File: src/rtl/uart_pkg.sv
// ---------------------------------------------------------------------------
// uart_pkg
// Shared definitions for the UART transmit and receive paths.
//   - Default frame geometry (data bits, prescale input width)
//   - 3-bit state encoding shared by the TX framer and the RX block
//   - Parity type encoding used on PAR_TYP
// No ports; imported with "import uart_pkg::*;".
// ---------------------------------------------------------------------------
package uart_pkg;

    localparam int DEFAULT_DATA_WIDTH     = 8;
    localparam int DEFAULT_PRESCALE_WIDTH = 6;

    localparam logic [2:0] IDLE   = 3'd0;
    localparam logic [2:0] START  = 3'd1;
    localparam logic [2:0] DATA   = 3'd2;
    localparam logic [2:0] PARITY = 3'd3;
    localparam logic [2:0] STOP   = 3'd4;

    localparam logic PAR_EVEN = 1'b0;
    localparam logic PAR_ODD  = 1'b1;

    // Enum values are tied to the shared encoding so RX and TX agree on it.
    typedef enum logic [2:0] {
        TX_IDLE   = IDLE,
        TX_START  = START,
        TX_DATA   = DATA,
        TX_PARITY = PARITY,
        TX_STOP   = STOP
    } txState_e;

endpackage

File: src/rtl/uart_tx_frame_gen_if.sv
// ---------------------------------------------------------------------------
// uart_tx_frame_gen_if
// Byte-source / serial-pin bundle of the UART transmit framer.
//   P_DATA     byte to send, sampled on accept
//   Data_Valid request strobe, honoured only while Busy=0
//   PAR_EN     parity bit enable, sampled on accept
//   PAR_TYP    0 = even, 1 = odd, sampled on accept
//   Prescale   CLK cycles per bit, 0 treated as 1, sampled on accept
//   TX_OUT     serial line, idle high
//   Busy       frame in progress
// Modports: master = byte source side, slave = framer side.
// ---------------------------------------------------------------------------
interface uart_tx_frame_gen_if
    import uart_pkg::*;
#(
    parameter int DATA_WIDTH     = DEFAULT_DATA_WIDTH,
    parameter int PRESCALE_WIDTH = DEFAULT_PRESCALE_WIDTH
);

    logic [DATA_WIDTH-1:0]     P_DATA;
    logic                      Data_Valid;
    logic                      PAR_EN;
    logic                      PAR_TYP;
    logic [PRESCALE_WIDTH-1:0] Prescale;
    logic                      TX_OUT;
    logic                      Busy;

    modport master (
        output P_DATA, Data_Valid, PAR_EN, PAR_TYP, Prescale,
        input  TX_OUT, Busy
    );

    modport slave (
        input  P_DATA, Data_Valid, PAR_EN, PAR_TYP, Prescale,
        output TX_OUT, Busy
    );

endinterface

File: src/rtl/uart_tx_bit_timer.sv
// ---------------------------------------------------------------------------
// uart_tx_bit_timer
// Per-bit cycle counter (0..P-1) and data bit index (0..DATA_WIDTH-1) for the
// transmit framer; the transmit mirror of the RX edge/bit counter.
//   CLK, RST        clock, asynchronous active-low reset
//   clear_i         restart both counters (frame accept)
//   enable_i        count cycles (frame in progress)
//   dataPhase_i     advance the bit index on each bit end
//   prescaleMax_i   P-1, the last cycle of a bit
//   bitDone_o       current cycle is the last cycle of the current bit
//   lastBit_o       bit index is at DATA_WIDTH-1
//   bitIdx_o        current data bit index
// ---------------------------------------------------------------------------
module uart_tx_bit_timer
    import uart_pkg::*;
#(
    parameter int DATA_WIDTH     = DEFAULT_DATA_WIDTH,
    parameter int PRESCALE_WIDTH = DEFAULT_PRESCALE_WIDTH,
    localparam int IDX_W         = (DATA_WIDTH > 1) ? $clog2(DATA_WIDTH) : 1
) (
    input  logic                      CLK,
    input  logic                      RST,
    input  logic                      clear_i,
    input  logic                      enable_i,
    input  logic                      dataPhase_i,
    input  logic [PRESCALE_WIDTH-1:0] prescaleMax_i,
    output logic                      bitDone_o,
    output logic                      lastBit_o,
    output logic [IDX_W-1:0]          bitIdx_o
);

    logic [PRESCALE_WIDTH-1:0] cnt_q;
    logic [IDX_W-1:0]          idx_q;

    assign bitDone_o = enable_i && (cnt_q == prescaleMax_i);
    assign lastBit_o = (idx_q == IDX_W'(DATA_WIDTH - 1));
    assign bitIdx_o  = idx_q;

    // Cycle counter wraps at P-1; the bit index only moves on that wrap and
    // only while data bits are being shifted, so neither can overrun.
    always_ff @(posedge CLK or negedge RST) begin
        if (!RST) begin
            cnt_q <= '0;
            idx_q <= '0;
        end else if (clear_i) begin
            cnt_q <= '0;
            idx_q <= '0;
        end else begin
            if (enable_i) begin
                cnt_q <= bitDone_o ? '0 : cnt_q + PRESCALE_WIDTH'(1);
            end
            if (bitDone_o && dataPhase_i) begin
                idx_q <= lastBit_o ? '0 : idx_q + IDX_W'(1);
            end
        end
    end

endmodule

File: src/rtl/uart_tx_frame_gen.sv
// ---------------------------------------------------------------------------
// uart_tx_frame_gen
// Transmit-side UART framer: start bit, DATA_WIDTH data bits LSB first,
// optional even/odd parity bit, stop bit; each bit held Prescale CLK cycles.
//   CLK   clock
//   RST   asynchronous active-low reset
//   bus   uart_tx_frame_gen_if.slave (P_DATA, Data_Valid, PAR_EN, PAR_TYP,
//         Prescale in; TX_OUT, Busy out, both registered)
// ---------------------------------------------------------------------------
module uart_tx_frame_gen
    import uart_pkg::*;
#(
    parameter int DATA_WIDTH     = DEFAULT_DATA_WIDTH,
    parameter int PRESCALE_WIDTH = DEFAULT_PRESCALE_WIDTH
) (
    input  logic                CLK,
    input  logic                RST,
    uart_tx_frame_gen_if.slave  bus
);

    localparam int IDX_W = (DATA_WIDTH > 1) ? $clog2(DATA_WIDTH) : 1;

    txState_e                  state_q, state_d;
    logic [DATA_WIDTH-1:0]     shadow_q;
    logic                      parEn_q;
    logic                      parTyp_q;
    logic [PRESCALE_WIDTH-1:0] pMax_q;
    logic                      txOut_q, txOut_d;
    logic                      busy_q, busy_d;

    logic                      accept;
    logic                      bitDone;
    logic                      lastBit;
    logic                      parityBit;
    logic [IDX_W-1:0]          bitIdx;
    logic [IDX_W-1:0]          nextIdx;

    assign accept    = (state_q == TX_IDLE) && bus.Data_Valid;
    assign parityBit = (^shadow_q) ^ (parTyp_q == PAR_ODD);

    assign bus.TX_OUT = txOut_q;
    assign bus.Busy   = busy_q;

    uart_tx_bit_timer #(
        .DATA_WIDTH     (DATA_WIDTH),
        .PRESCALE_WIDTH (PRESCALE_WIDTH)
    ) u_timer (
        .CLK           (CLK),
        .RST           (RST),
        .clear_i       (accept),
        .enable_i      (state_q != TX_IDLE),
        .dataPhase_i   (state_q == TX_DATA),
        .prescaleMax_i (pMax_q),
        .bitDone_o     (bitDone),
        .lastBit_o     (lastBit),
        .bitIdx_o      (bitIdx)
    );

    // Frame settings are captured once on accept so that later input changes
    // cannot disturb the frame in flight; Prescale 0 behaves like 1.
    always_ff @(posedge CLK or negedge RST) begin
        if (!RST) begin
            shadow_q <= '0;
            parEn_q  <= 1'b0;
            parTyp_q <= 1'b0;
            pMax_q   <= '0;
        end else if (accept) begin
            shadow_q <= bus.P_DATA;
            parEn_q  <= bus.PAR_EN;
            parTyp_q <= bus.PAR_TYP;
            pMax_q   <= (bus.Prescale == '0) ? '0 : bus.Prescale - PRESCALE_WIDTH'(1);
        end
    end

    // State and the registered line/busy outputs.
    always_ff @(posedge CLK or negedge RST) begin
        if (!RST) begin
            state_q <= TX_IDLE;
            txOut_q <= 1'b1;
            busy_q  <= 1'b0;
        end else begin
            state_q <= state_d;
            txOut_q <= txOut_d;
            busy_q  <= busy_d;
        end
    end

    // Next state, plus the line value for the next cycle. The output mux looks
    // at the next state and next bit index so TX_OUT can be a plain register
    // that changes on the same edge as the state.
    always_comb begin
        state_d = state_q;
        nextIdx = '0;
        txOut_d = 1'b1;

        case (state_q)
            TX_IDLE:   if (bus.Data_Valid) state_d = TX_START;
            TX_START:  if (bitDone)        state_d = TX_DATA;
            TX_DATA:   if (bitDone && lastBit) state_d = parEn_q ? TX_PARITY : TX_STOP;
            TX_PARITY: if (bitDone)        state_d = TX_STOP;
            TX_STOP:   if (bitDone)        state_d = TX_IDLE;
            default:                       state_d = TX_IDLE;
        endcase

        if (state_q == TX_DATA) begin
            nextIdx = (bitDone && !lastBit) ? bitIdx + IDX_W'(1) : bitIdx;
        end

        case (state_d)
            TX_START:  txOut_d = 1'b0;
            TX_DATA:   txOut_d = shadow_q[nextIdx];
            TX_PARITY: txOut_d = parityBit;
            default:   txOut_d = 1'b1;
        endcase

        busy_d = (state_d != TX_IDLE);
    end

endmodule

File: src/flat_wrapper.sv
// flat-port wrapper written by rule: the top's interface ports become plain ports
module uart_tx_frame_gen_flat import uart_pkg::*;
#(
    parameter int DATA_WIDTH     = DEFAULT_DATA_WIDTH,
    parameter int PRESCALE_WIDTH = DEFAULT_PRESCALE_WIDTH
)
  (CLK, RST, bus_P_DATA, bus_Data_Valid, bus_PAR_EN, bus_PAR_TYP, bus_Prescale, bus_TX_OUT, bus_Busy);
  uart_tx_frame_gen_if #(.DATA_WIDTH(DATA_WIDTH), .PRESCALE_WIDTH(PRESCALE_WIDTH)) bus_i ();
  input  logic CLK;
  input  logic RST;
  input wire logic [$bits(bus_i.P_DATA)-1:0] bus_P_DATA;
  input wire logic [$bits(bus_i.Data_Valid)-1:0] bus_Data_Valid;
  input wire logic [$bits(bus_i.PAR_EN)-1:0] bus_PAR_EN;
  input wire logic [$bits(bus_i.PAR_TYP)-1:0] bus_PAR_TYP;
  input wire logic [$bits(bus_i.Prescale)-1:0] bus_Prescale;
  output wire logic [$bits(bus_i.TX_OUT)-1:0] bus_TX_OUT;
  output wire logic [$bits(bus_i.Busy)-1:0] bus_Busy;
  assign bus_i.P_DATA = bus_P_DATA;
  assign bus_i.Data_Valid = bus_Data_Valid;
  assign bus_i.PAR_EN = bus_PAR_EN;
  assign bus_i.PAR_TYP = bus_PAR_TYP;
  assign bus_i.Prescale = bus_Prescale;
  assign bus_TX_OUT = bus_i.TX_OUT;
  assign bus_Busy = bus_i.Busy;
  uart_tx_frame_gen #(.DATA_WIDTH(DATA_WIDTH), .PRESCALE_WIDTH(PRESCALE_WIDTH)) u_core (.CLK(CLK), .RST(RST), .bus(bus_i));
endmodule
File: config.mk
export PLATFORM = ihp-sg13g2
export DESIGN_NAME = uart_tx_frame_gen_flat
export DESIGN_NICKNAME = d
export VERILOG_FILES = /design/src/rtl/uart_pkg.sv /design/src/rtl/uart_tx_frame_gen_if.sv /design/src/rtl/uart_tx_bit_timer.sv /design/src/rtl/uart_tx_frame_gen.sv /design/src/flat_wrapper.sv
export SDC_FILE = /design/constraint.sdc
export NUM_CORES = 1
export LEC_CHECK = 0
export ABC_AREA = 1
export BUFFER_PORTS_ARGS = -buffer_cell sg13g2_buf_1
export CAP_MARGIN = 20
export CORE_MARGIN = 35
export CORE_UTILIZATION = 58
export CTS_BUF_LIST = sg13g2_buf_16
export CTS_CLUSTER_SIZE = 7
export DETAILED_ROUTE_END_ITERATION = 8
export GPL_TIMING_DRIVEN = 0
export PLACE_DENSITY = 0.79
export SETUP_SLACK_MARGIN = 0.3
export SLEW_MARGIN = 20
export SYNTH_ARGS = -nofsm -noshare
export SYNTH_HDL_FRONTEND = slang
export SYNTH_SLANG_ARGS = --single-unit
File: constraint.sdc
create_clock -name CLK -period 1.6 [get_ports CLK]
set_clock_uncertainty 0.15 [all_clocks]
set_input_delay 0.48 -clock CLK [delete_from_list [all_inputs] [get_ports CLK]]
set_output_delay 0.48 -clock CLK [all_outputs]
set_load 0.01 [all_outputs]
==> results of run 1 <==
## synth_stat cells (3+ instances only)
| cell | instances | area [sq um] |
|---|---|---|
| sg13g2_nand2_1 | 44 | 319 |
| sg13g2_inv_1 | 38 | 207 |
| sg13g2_dfrbpq_1 | 30 | 1470 |
| sg13g2_o21ai_1 | 21 | 191 |
| sg13g2_nand3_1 | 18 | 163 |
| sg13g2_xnor2_1 | 16 | 232 |
| sg13g2_nor2_1 | 15 | 109 |
| sg13g2_a21oi_1 | 8 | 72.6 |
| sg13g2_buf_1 | 3 | 21.8 |
| sg13g2_nand2b_1 | 3 | 27.2 |
## routing by layer
layer   track usage [%]  vias up
Metal1                -      821
Metal2             10.3      689
Metal3             5.98       43
Metal4                0        0
Metal5                0        -
## cell families (layout without fill, tap and decap cells)
family	Yosys count	count (layout)
multiplexers	2	2
buffers and inverters	42	102
AO/OA/AOI/OAI	31	31
XOR/XNOR	18	18
AND/OR/NAND/NOR	91	91
flip-flops	30	30
## flip-flops by register name, indices dropped and copies added, names as in the netlist
| name | flops |
|---|---|
| u_core.shadow_q | 8 |
| u_core.pMax_q | 6 |
| u_core.u_timer.cnt_q | 6 |
| u_core.state_q | 3 |
| u_core.u_timer.bitIdx_o | 3 |
| u_core.bus.Busy | 1 |
| u_core.bus.TX_OUT | 1 |
| u_core.parEn_q | 1 |
| u_core.parTyp_q | 1 |
## worst paths after layout
kind	depth (start not counted)	startpoint	endpoint
max	13	u_core.pMax_q[3]	u_core.bus.TX_OUT
min	2	u_core.pMax_q[0]	u_core.pMax_q[0]
max reg2reg	13	u_core.pMax_q[3]	u_core.bus.TX_OUT
min reg2reg	2	u_core.pMax_q[0]	u_core.pMax_q[0]
max in group asynchronous	3	RST	u_core.parEn_q
min in group asynchronous	2	RST	u_core.u_timer.cnt_q[4]
## tightest hold or removal path: stages, from the launching register on
cell and delay, ns:
sg13g2_dfrbpq_2 0.18, sg13g2_nand2_1 0.05, sg13g2_o21ai_1 0.04
## repair_timing
action / CTS / global route
setup buffers: 5 / 16
setup endpoints to repair: 23 / 22
pin swaps: 4 / 13
resized for setup: 20 / 25
## area by class of cell
type / instances / area, sq um
Buffer: 3 / 41.7
Clock inverter: 2 / 10.9
Multi-Input combinational cell: 142 / 1400
Timing Repair Buffer: 49 / 430
Inverter: 39 / 227
Sequential cell: 30 / 1480
Fill cell: 172 / 900
Clock buffer: 9 / 408
## power by group
part           switching, mW  total, mW  internal, mW
sequential             0.129       1.58          1.46
clock                  0.277       1.10         0.818
combinational          0.552       1.05         0.496
total                  0.958       3.73          2.77
==> results.txt, run 1 <==
For this design, the slowest cell found on the critical path is sg13g2_dfrbpq_2. Setup repair after global routing could not meet its margin everywhere. For the sum of Metal4 wire segment lengths after detailed routing, the log shows 216 um. TritonCTS created 9 clock buffers. The run gives 0 as the count of final max-slew check failures. For the final routed DRC violation total, the log shows 0.

At the worst endpoint, the arrival time is 1.45 ns. In this design, the stage delay of the slowest critical-path cell is 0.19 ns. The minimum clock period after layout is 1.56 ns, and the pre-CTS worst setup slack is -0.126 ns.

In this run the vertical extent of the chip is 142 um. The kind of cell with the highest combined delay along the critical path is simple AND/OR/NAND/NOR gates. The cell sitting at the root of the clock tree is a sg13g2_buf_16. Final hold analysis gives a worst-case slack of 0.159 ns. Summed over all nets, the half-perimeter wirelength after detailed placement is 4360 um.

Tap insertion was completed with 0 tapcells. The clock latency reported for the late side of the worst-skew pair came out at 0.16 ns. The highest routed metal layer was Metal4. The site row count is 18. Once layout is complete, the cells apart from fillers number 274. The via count of the first global-routing pass came out at 1463.

Synthesis inferred 30 register bits. The post-route worst setup slack was 0.0375 ns. The required arrival time at the worst endpoint is 1.49 ns, and the largest net degree at the start of global routing is 9. The maximum fanout along the worst path was 5; the net count after synthesis was 233. Synthesis handed over a netlist of 214 instances.

The total of max-cap violations is 0. Of the total synthesized cell area, the portion taken by XOR and XNOR cells is 8.62%. The final layout contains 293 nets. Traced cell by cell, the critical path runs through xnor2_1 -> nand2_1 -> nor3_2 -> buf_1 -> nand4_1 -> buf_4 -> nand2_2 -> nand2_1 -> nand3_1 -> nand2_1 -> nand2_1 -> nand3_1 -> nand2_1.

Across all layers, the routed design uses 1553 vias. For the number of max-fanout violations in the final report, the log shows 0. The logs give 3240 sq um for the instance area after placement and 94.5 nW for the standby leakage power. In this run the remaining antenna-violating nets after routing total 0. The total iterations of the first detailed-routing run is 4. Measured against its own limit, the worst slew margin works out to 90.1%. The run gives 0 as the final global-route overflow total.

The core region is 4900 sq um. For the starting utilization of the core area, the log shows 61.9%. The run finished with clean final reports. The cell count after placement is 242, and the level count of the clock H-tree is 3. The main flop type after synthesis was sg13g2_dfrbpq_1. The critical path in this run is classified as reg2reg. The class of the tightest hold or removal check was reg2reg. The proportion of synthesized chip area in sequential cells came out at 48.5%.

Measured against the total synthesized area, the mux share comes to 1.20%. Summing the areas of all and, or, nand and nor instances in the mapped netlist gives 24.4% of the synthesized area. The clock drives 30 sinks. The most common library cell in the layout ignoring fill and taps was sg13g2_buf_1. The violation count after the first detailed-routing iteration was 49. The routed wire length per instance is 22.9 um. The startpoint class of the critical path was a register.

In the layout the commonest cells are 43 x sg13g2_buf_1, 37 x sg13g2_inv_1, 35 x sg13g2_nand2_1. For the number of top-level design ports, the log shows 21. The number of hold buffers added after CTS was 0. After clock tree synthesis, the clock-pin slew on the worst setup and hold paths is 0.02 ns.

The ratio of total power to cell area is 932 nW/um^2. In the routed layout, each cell is associated on average with a via count of 5.67. Hold violation total from the final report: 0. In the final layout, the share of cells above drive strength 1 is 18.2%. Across every metal layer, demand over resource in global routing totals 3.95%. Derived from the worst setup path, the maximum achievable clock frequency is 640 MHz.

The transition time at the pin with the least slew margin is 0.247 ns. Final-report setup violation count: 0. The die covers 20200 sq um. For the number of buffers on the longest clock path, the log shows 2.

The number of warnings reported in the yosys synthesis log came out at 1. After layout, the worst path uses 97.7% of the clock period. Summed over all layers, the routed wires come to 6260 um.

The combinational family with the most area after synthesis was simple AND/OR/NAND/NOR gates. In this run the tool buffered the top-level ports with 20 buffer cells. In the final routing, the length of wire on Metal2 measures 3570 um. The mean post-synth cell area was 14.2 sq um.

The critical path contains buffers and inverters numbering 2 combined. The worst vdd rail ir drop was 6.05 mV; the first-pass GRT wire length was 8990 um. The global placement routability congestion is 0.483. The number of antenna diodes is 0, and the complex-gate fraction of the synthesized area is 9.46%. For the number of antenna violations at the first check in global routing, the log shows 0. Measured along the x axis, the die boundary spans 142 um. The kind of capture point of the worst setup path was a register. The area of all placed cells without fillers is 4000 sq um, and the total design power is 3.73 mW. In this run the cell area of the synthesized design comes to 3030 sq um. TritonCTS built the clock tree. Adding up every negative setup slack in the final design gives 0 ns.

Once layout is complete, the utilization of the core stands at 81.6%. From synthesis to final layout, the design area changed by 32.0%. The tools report the worst reg-to-reg setup slack as 0.04 ns. By instance count, the cell type seen most on the critical path is sg13g2_nand2_1.

The Metal3 wire length was 2480 um; the distinct cell type count of the synthesized netlist was 23.
Note: power is estimated with default switching activity, not from simulation.
==> inputs of run 2 (changes only) <==
==> constraint.sdc (replaced) <==
create_clock -name CLK -period 1.6 [get_ports CLK]
set_clock_uncertainty 0.15 [all_clocks]
set_input_delay 0.32 -clock CLK [delete_from_list [all_inputs] [get_ports CLK]]
set_output_delay 0.32 -clock CLK [all_outputs]
set_load 0.01 [all_outputs]
==> run 2 against run 1 <==
- largest cell class unchanged
- core utilization down 1.4 points
- critical path depth fell by 1
- clock power about the same
==> results.txt, run 2 (same netlist as run 1, synthesis figures left out) <==
The run finished with clean final reports. The number of cells on the worst reg-to-reg path came out at 12 (was 13). Number of fill cells: 197 (was 172).

The flip-flop count of the largest register, all copies and words added works out to 8 (unchanged). The run gives 43.1% (was 42.5%) as the share of power burned in registers. The highest cell delay on the worst timing path was 0.19 ns (about the same); the total number of vias was 1508 (was 1553). Core footprint: 4900 sq um (unchanged).

The post-route worst setup slack is 0.0922 ns (was 0.0375 ns). The Metal3 wire length came out at 2490 um (was 2480 um). The tools report the area of the die as 20200 sq um (unchanged). The number of buffers on the longest clock path is 2 (unchanged). TritonCTS built the clock tree. For the power share of the combinational group, the log shows 27.5% (was 28.1%).

The ratio of total power to cell area is 939 nW/um^2 (was 932 nW/um^2). For the area of all placed cells without fillers, the log shows 3930 sq um (was 4000 sq um). The startpoint of the lowest-slack register-to-register path was u_core.pMax_q[3] (unchanged).

The ratio of cells with drive above 1 in the final layout was 16.5% (was 18.2%); the register cell area after layout was 1480 sq um (about the same). The routed length on Metal2 came out at 3280 um (was 3570 um). Fraction of power spent switching nets: 25.8% (was 25.7%).

The run gives 3 (unchanged) as the level count of the clock H-tree. The number of top-level design ports is 21 (unchanged). Register with the most flip-flops: u_core.shadow_q (unchanged). Most frequent cells in the layout: 43 x sg13g2_buf_1, 38 x sg13g2_inv_1, 37 x sg13g2_nand2_1 (was 43 x sg13g2_buf_1, 37 x sg13g2_inv_1, 35 x sg13g2_nand2_1). The worst hold path depth is 2 (unchanged), and the minimum clock period after layout is 1.51 ns (was 1.56 ns).

The area of the multi-input gates is 1380 sq um (was 1400 sq um). For the standby leakage power, the log shows 91.7 nW (was 94.5 nW). The logs give 1471 (was 1463) for the via count of the first global-routing pass and -0.0407 ns (was -0.126 ns) for the pre-CTS worst setup slack.

The via density per instance came out at 5.52 (was 5.67). The internal cell power came out at 2.74 mW (was 2.77 mW). The largest net degree at the start of global routing was 9 (unchanged). The transition time at the pin with the least slew margin was 0.242 ns (was 0.247 ns); the number of antenna violations at the first check in global routing was 0 (unchanged).

The run gives 61.9% (unchanged) as the starting utilization of the core area. End point of the most critical hold path: u_core.pMax_q[5] (was u_core.pMax_q[0]). Sum of buffers and inverters on the critical path: 2 (unchanged). The tools report the final routed DRC violation total as 0 (unchanged). The most common library cell in the layout ignoring fill and taps is sg13g2_buf_1 (unchanged).

The ratio of final minimum period to clock period came out at 94.2% (was 97.7%). The worst vdd rail ir drop is 6.53 mV (was 6.05 mV), and the hold violation total from the final report is 0 (unchanged). The tools report the CTS buffer count as 9 (unchanged). The tools report the worst relative slew slack as 90.4% (was 90.1%). The residual antenna-violating net count after detailed routing came out at 0 (unchanged).

The total iterations of the first detailed-routing run came out at 4 (unchanged). The clock group share of total power was 29.5% (was 29.4%); the number of input and output port buffers inserted was 20 (unchanged). Largest registers: u_core.shadow_q x8, u_core.pMax_q x6, u_core.u_timer.cnt_q x6 (unchanged). The final global-route overflow total was 0 (unchanged). The root buffer selected by CTS is sg13g2_buf_16 (unchanged). Net count reported at finish: 292 (was 293).

The die outline height works out to 142 um (unchanged). The logs give 0 (unchanged) for the total of max-cap violations and 0 (unchanged) for the inserted tap cell count. The maximum fanout along the worst path is 4 (was 5), and the routed wire length per instance is 22.0 um (was 22.9 um). Layout overhead on the synthesized area: 29.7% (was 32.0%). The worst reg-to-reg setup slack was 0.09 ns (was 0.04 ns); the sum of Metal4 wire segment lengths after detailed routing was 225 um (was 216 um).

Class of the tightest hold or removal check: reg2reg (unchanged). The aggregate global-route resource usage is 3.90% (was 3.95%), and the required arrival time at the worst endpoint is 1.49 ns (about the same). The library cell appearing most often on the critical path was sg13g2_nand2_1 (unchanged).

The global placement routability congestion is 0.494 (was 0.483). Cell-by-cell listing of the critical path: xnor2_1 -> nand2_1 -> nor3_2 -> nand4_1 -> buf_2 -> buf_8 -> nand3_1 -> nand3_1 -> nand2_1 -> nand2_1 -> nand3_1 -> nand2_1 (was xnor2_1 -> nand2_1 -> nor3_2 -> buf_1 -> nand4_1 -> buf_4 -> nand2_2 -> nand2_1 -> nand3_1 -> nand2_1 -> nand2_1 -> nand3_1 -> nand2_1). The instance area after placement is 3230 sq um (was 3240 sq um).

Path type of the worst setup path: reg2reg (unchanged). Number of sinks driven by the clock tree: 30 (unchanged). The startpoint of the tightest hold check path was u_core.pMax_q[5] (was u_core.pMax_q[0]). The run gives 6000 um (was 6260 um) as the total wire length.

The tools report the count of final max-slew check failures as 0 (unchanged). The kind of capture point of the worst setup path is a register (unchanged). The tools report the number of max-fanout violations in the final report as 0 (unchanged). The number of antenna diodes was 0 (unchanged). Terminus of the critical flop-to-flop path: u_core.bus.TX_OUT (unchanged).

The slowest cell on the critical path is sg13g2_dfrbpq_2 (unchanged). The width of the chip was 142 um (unchanged); the post-DP HPWL was 4220 um (was 4360 um). Setup repair after global routing could not meet its margin everywhere. The startpoint class of the critical path is a register (unchanged). Arrival time reported for the critical path endpoint: 1.40 ns (was 1.45 ns). Timing startpoint of the critical path: u_core.pMax_q[3] (unchanged).

For the net switching power of the design, the log shows 952 uW (was 958 uW). The site row count was 18 (unchanged); the final-report setup violation count was 0 (unchanged). The first-pass GRT wire length is 8860 um (was 8990 um), and the clock-pin slew reported for the worst setup and hold paths after clock tree synthesis is 0.02 ns (about the same). For the highest achievable clock rate, the log shows 663 MHz (was 640 MHz).

The clock latency reported for the late side of the worst-skew pair was 0.16 ns (about the same). Family with the most delay on the worst path: simple AND/OR/NAND/NOR gates (unchanged). For the violation count after the first detailed-routing iteration, the log shows 70 (was 49).
==> run 2: worst max path at each step <==
stage / end / slack (ns) / cells past startpoint
detailed placement: u_core.bus.TX_OUT / -0.04 / 11
finish: u_core.bus.TX_OUT / 0.09 / 12
CTS: u_core.bus.TX_OUT / 0.14 / 11
global route: u_core.bus.TX_OUT / -0.03 / 12
floorplan: u_core.bus.TX_OUT / 0.22 / 11
global placement: u_core.bus.TX_OUT / -0.02 / 11
==> run 2: worst min-delay path: stages (launching register included) <==
cell and delay (ns):
sg13g2_dfrbpq_2 0.18, sg13g2_nand2_1 0.04, sg13g2_o21ai_1 0.04
==> run 2: timing repair <==
action / in CTS / in global routing
setup endpoints to repair: 20 / 28
hold endpoints to repair: 0 / 0
cloned: 0 / 0
resized for setup: 14 / 23
hold buffers: 0 / 0
setup buffers: 6 / 14
pin swaps: 5 / 14
==> run 2: area by class of cell <==
type                       instances  area share, %
multi-input combinational        142           35.1
buffer                             3          0.600
inverter                          39           5.63
timing repair buffer              48           10.2
clock inverter                     2          0.277
sequential                        30           37.8
clock buffer                       9           10.4
==> run 2: through the flow <==
| stage | total power, mW | hold WS (ns) | TNS [ns] | instances | utilization, % |
|---|---|---|---|---|---|
| final | 3.69 | 0.149 | 0 | 273 | 80.2 |
| after floorplan | 2.20 | 0.126 | 0 | 214 | - |
| after global placement | 2.38 | 0.137 | -0.0151 | 234 | 64.8 |
| after detailed placement | 2.41 | 0.139 | -0.0407 | 242 | 66.0 |
| after global routing | 3.85 | 0.163 | -0.0267 | 273 | 80.2 |
| after CTS | 3.56 | 0.147 | 0 | 259 | 76.2 |
==> run 2: layer usage <==
metal	vias to the layer above	track usage [%]	part of all wire, %
Metal1	815	-	-
Metal2	652	9.59	55
Metal3	41	6.33	41
Metal4	0	0	3.8
Metal5	-	0	0
==> run 2: power groups by stage <==
stage                     clock (mW)  combinational (mW)  sequential [mW]
after floorplan                    0               0.655             1.54
after global placement             0               0.811             1.57
after detailed placement           0               0.835             1.58
after CTS                       1.10               0.887             1.57
after global routing            1.13                1.12             1.60
final                           1.09                1.01             1.59
==> inputs of run 3 (changes only) <==
--- a/config.mk
+++ b/config.mk
@@ -8,7 +8,7 @@
 export ABC_AREA = 1
 export BUFFER_PORTS_ARGS = -buffer_cell sg13g2_buf_1
 export CAP_MARGIN = 20
-export CORE_MARGIN = 35
+export CORE_MARGIN = 20
 export CORE_UTILIZATION = 58
 export CTS_BUF_LIST = sg13g2_buf_16
 export CTS_CLUSTER_SIZE = 7
@@ -16,6 +16,7 @@
 export GPL_TIMING_DRIVEN = 0
 export PLACE_DENSITY = 0.79
 export SETUP_SLACK_MARGIN = 0.3
+export SKIP_LAST_GASP = 1
 export SLEW_MARGIN = 20
 export SYNTH_ARGS = -nofsm -noshare
 export SYNTH_HDL_FRONTEND = slang
==> constraint.sdc (replaced) <==
create_clock -name CLK -period 1.6 [get_ports CLK]
set_clock_uncertainty 0.15 [all_clocks]
set_input_delay 0.16 -clock CLK [delete_from_list [all_inputs] [get_ports CLK]]
set_output_delay 0.16 -clock CLK [all_outputs]
set_load 0.01 [all_outputs]
==> run 3 against run 2 <==
- sequential cell count stayed put
- final cell count decreased by 3.3%
- highest routed layer is now Metal5
- die area down 38%
- fmax up 0.56%
- sequential power is essentially flat
==> results.txt, run 3 (same netlist as run 1, synthesis figures left out) <==
The area of all placed cells without fillers is 3860 sq um (was 3930 sq um), and the ratio of cells with drive above 1 in the final layout is 15.2% (was 16.5%). Largest net degree at the start of global routing: 9 (unchanged). The logs give 0 (unchanged) for the quantity of hold-fixing buffers added after cts and 4 (unchanged) for the total iterations of the first detailed-routing run. Number of input and output port buffers inserted: 20 (unchanged). Post-layout instance count excluding filler cells: 264 (was 273). The routed wire length per instance is 20.9 um (was 22.0 um). The clock latency reported for the late side of the worst-skew pair was 0.16 ns (about the same). Largest registers: u_core.shadow_q x8, u_core.pMax_q x6, u_core.u_timer.cnt_q x6 (unchanged). For the final routed DRC violation total, the log shows 0 (unchanged). For the hold violation total from the final report, the log shows 0 (unchanged).

The width of the chip works out to 112 um (was 142 um). The class of the tightest hold or removal check is in2reg (was reg2reg). For the instance area after placement, the log shows 3230 sq um (unchanged). The clock-pin slew reported for the worst setup and hold paths after clock tree synthesis was 0.02 ns (about the same); the worst vdd rail ir drop was 11.8 mV (was 6.53 mV).

The via count of the first global-routing pass came out at 1464 (was 1471). The run gives 0 (unchanged) as the number of max-fanout violations in the final report. The flow ran to the end, and the final reports show no timing, DRC or antenna violations.

The logs give 61.9% (unchanged) for the starting utilization of the core area and 0.101 ns (was 0.0922 ns) for the post-route worst setup slack. The layout overhead on the synthesized area works out to 27.3% (was 29.7%). Path type of the worst setup path: reg2reg (unchanged). The violation count after the first detailed-routing iteration is 58 (was 70). The die outline height was 112 um (was 142 um). The ratio of final minimum period to clock period came out at 93.7% (was 94.2%). The net count reported at finish is 283 (was 292), and the area of the die is 12600 sq um (was 20200 sq um).

The number of antenna violations at the first check in global routing came out at 0 (unchanged). The tools report the number of top-level design ports as 21 (unchanged). The count of final max-slew check failures came out at 0 (unchanged).

Ratio of total power to cell area: 949 nW/um^2 (was 939 nW/um^2). Register with the most flip-flops: u_core.shadow_q (unchanged). The run gives 0 (unchanged) as the number of antenna diodes. The logs give 18 (unchanged) for the site row count and 198 (was 197) for the number of fill cells.

The first-pass GRT wire length was 8800 um (was 8860 um); the final core utilization was 78.7% (was 80.2%). The core footprint is 4900 sq um (unchanged). Kind of capture point of the worst setup path: a register (unchanged).

The cell count after placement came out at 242 (unchanged). The level count of the clock H-tree is 3 (unchanged), and the transition time at the pin with the least slew margin is 0.248 ns (was 0.242 ns). The logs give 0 (unchanged) for the total of max-cap violations and 9 (unchanged) for the CTS buffer count.

The most common library cell in the layout ignoring fill and taps was sg13g2_inv_1 (was sg13g2_buf_1). The arrival time reported for the critical path endpoint is 1.39 ns (was 1.40 ns), and the flip-flop count of the largest register, all copies and words added is 8 (unchanged). The standby leakage power is 96.9 nW (was 91.7 nW), and the final-report setup violation count is 0 (unchanged).

The pre-CTS worst setup slack was -0.0565 ns (was -0.0407 ns). The tools report the highest achievable clock rate as 667 MHz (was 663 MHz). Most frequent cells in the layout: 38 x sg13g2_inv_1, 37 x sg13g2_nand2_1, 35 x sg13g2_buf_1 (was 43 x sg13g2_buf_1, 38 x sg13g2_inv_1, 37 x sg13g2_nand2_1). The sum of negative setup slack is 0 ns (unchanged). The startpoint class of the critical path was a register (unchanged). The minimum clock period after layout was 1.50 ns (was 1.51 ns); the aggregate global-route resource usage was 6.48% (was 3.90%). The final global-route overflow total was 0 (unchanged); the maximum fanout along the worst path was 5 (was 4). The tools report the inserted tap cell count as 0 (unchanged). The number of buffers on the longest clock path is 2 (unchanged). Setup repair after global routing could not meet its margin everywhere. The tools report the root buffer selected by CTS as sg13g2_buf_16 (unchanged). Residual antenna-violating net count after detailed routing: 0 (unchanged). TritonCTS built the clock tree. The worst relative slew slack was 90.1% (was 90.4%). Total wire length: 5520 um (was 6000 um).

The global placement routability congestion came out at 0.492 (was 0.494). The required arrival time at the worst endpoint came out at 1.49 ns (about the same). The post-DP HPWL came out at 3960 um (was 4220 um). The number of sinks driven by the clock tree was 30 (unchanged); the via density per instance was 5.57 (was 5.52). Total number of vias: 1470 (was 1508).
-- run 3: final cells by class --
class,count,area [sq um],share of cell area [%]
Sequential cell,30,1480,38.3
Timing Repair Buffer,39,332,8.61
Clock buffer,9,408,10.6
Inverter,39,221,5.74
Clock inverter,2,10.9,0.282
Multi-Input combinational cell,142,1380,35.8
Buffer,3,25.4,0.659
-- run 3: power by group --
group,switching (mW),internal [mW]
Clock,0.281,0.818
Sequential,0.127,1.45
Combinational,0.533,0.448
-- run 3: routing by layer --
| layer | up-vias | global-route usage [%] | routed length (um) |
|---|---|---|---|
| Metal1 | 797 | - | - |
| Metal2 | 648 | 17.3 | 3090 |
| Metal3 | 23 | 9.43 | 2320 |
| Metal4 | 2 | 0.233 | 110 |
| Metal5 | - | 0 | 1 |
-- run 3: path summary, 6_finish.rpt --
| kind | startpoint | end | slack, ns | depth (start not counted) |
|---|---|---|---|---|
| min in group asynchronous | RST | u_core.u_timer.cnt_q[4] | 0.21 | 2 |
| worst min register to register | u_core.pMax_q[5] | u_core.pMax_q[5] | 0.14 | 2 |
| max in group asynchronous | RST | u_core.shadow_q[1] | 0.51 | 4 |
| worst max-delay path | u_core.u_timer.cnt_q[0] | u_core.bus.TX_OUT | 0.10 | 12 |
| worst max register to register | u_core.u_timer.cnt_q[0] | u_core.bus.TX_OUT | 0.10 | 12 |
| worst min-delay path | bus_P_DATA[4] | u_core.shadow_q[4] | 0.01 | 3 |
-- run 3: what timing repair did --
| action | in CTS | in global routing |
|---|---|---|
| resized for setup | 15 | 17 |
| gates cloned | 0 | 0 |
| setup buffers | 4 | 7 |
| setup endpoints to repair | 25 | 20 |
| pin swaps | 5 | 10 |
-- run 3: worst max-delay path, stage by stage, from the launching register on --
cell and delay, ns:
sg13g2_dfrbpq_2 0.20, sg13g2_xnor2_1 0.10, sg13g2_nand2_1 0.09, sg13g2_nor3_2 0.19, sg13g2_nand4_1 0.15, sg13g2_buf_4 0.13, sg13g2_buf_1 0.08, sg13g2_nand3_1 0.04
sg13g2_nand3_1 0.09, sg13g2_nand2_2 0.05, sg13g2_nand2_1 0.05, sg13g2_nand3_1 0.04, sg13g2_nand2_1 0.04
-- run 3: through the flow --
step / total power [mW] / hold slack (ns)
after floorplan: 2.20 / 0.107
after global routing: 3.84 / 0.00739
after CTS: 3.58 / 0.00788
after global placement: 2.38 / 0.138
after detailed placement: 2.42 / 0.141
final: 3.66 / 0.0143
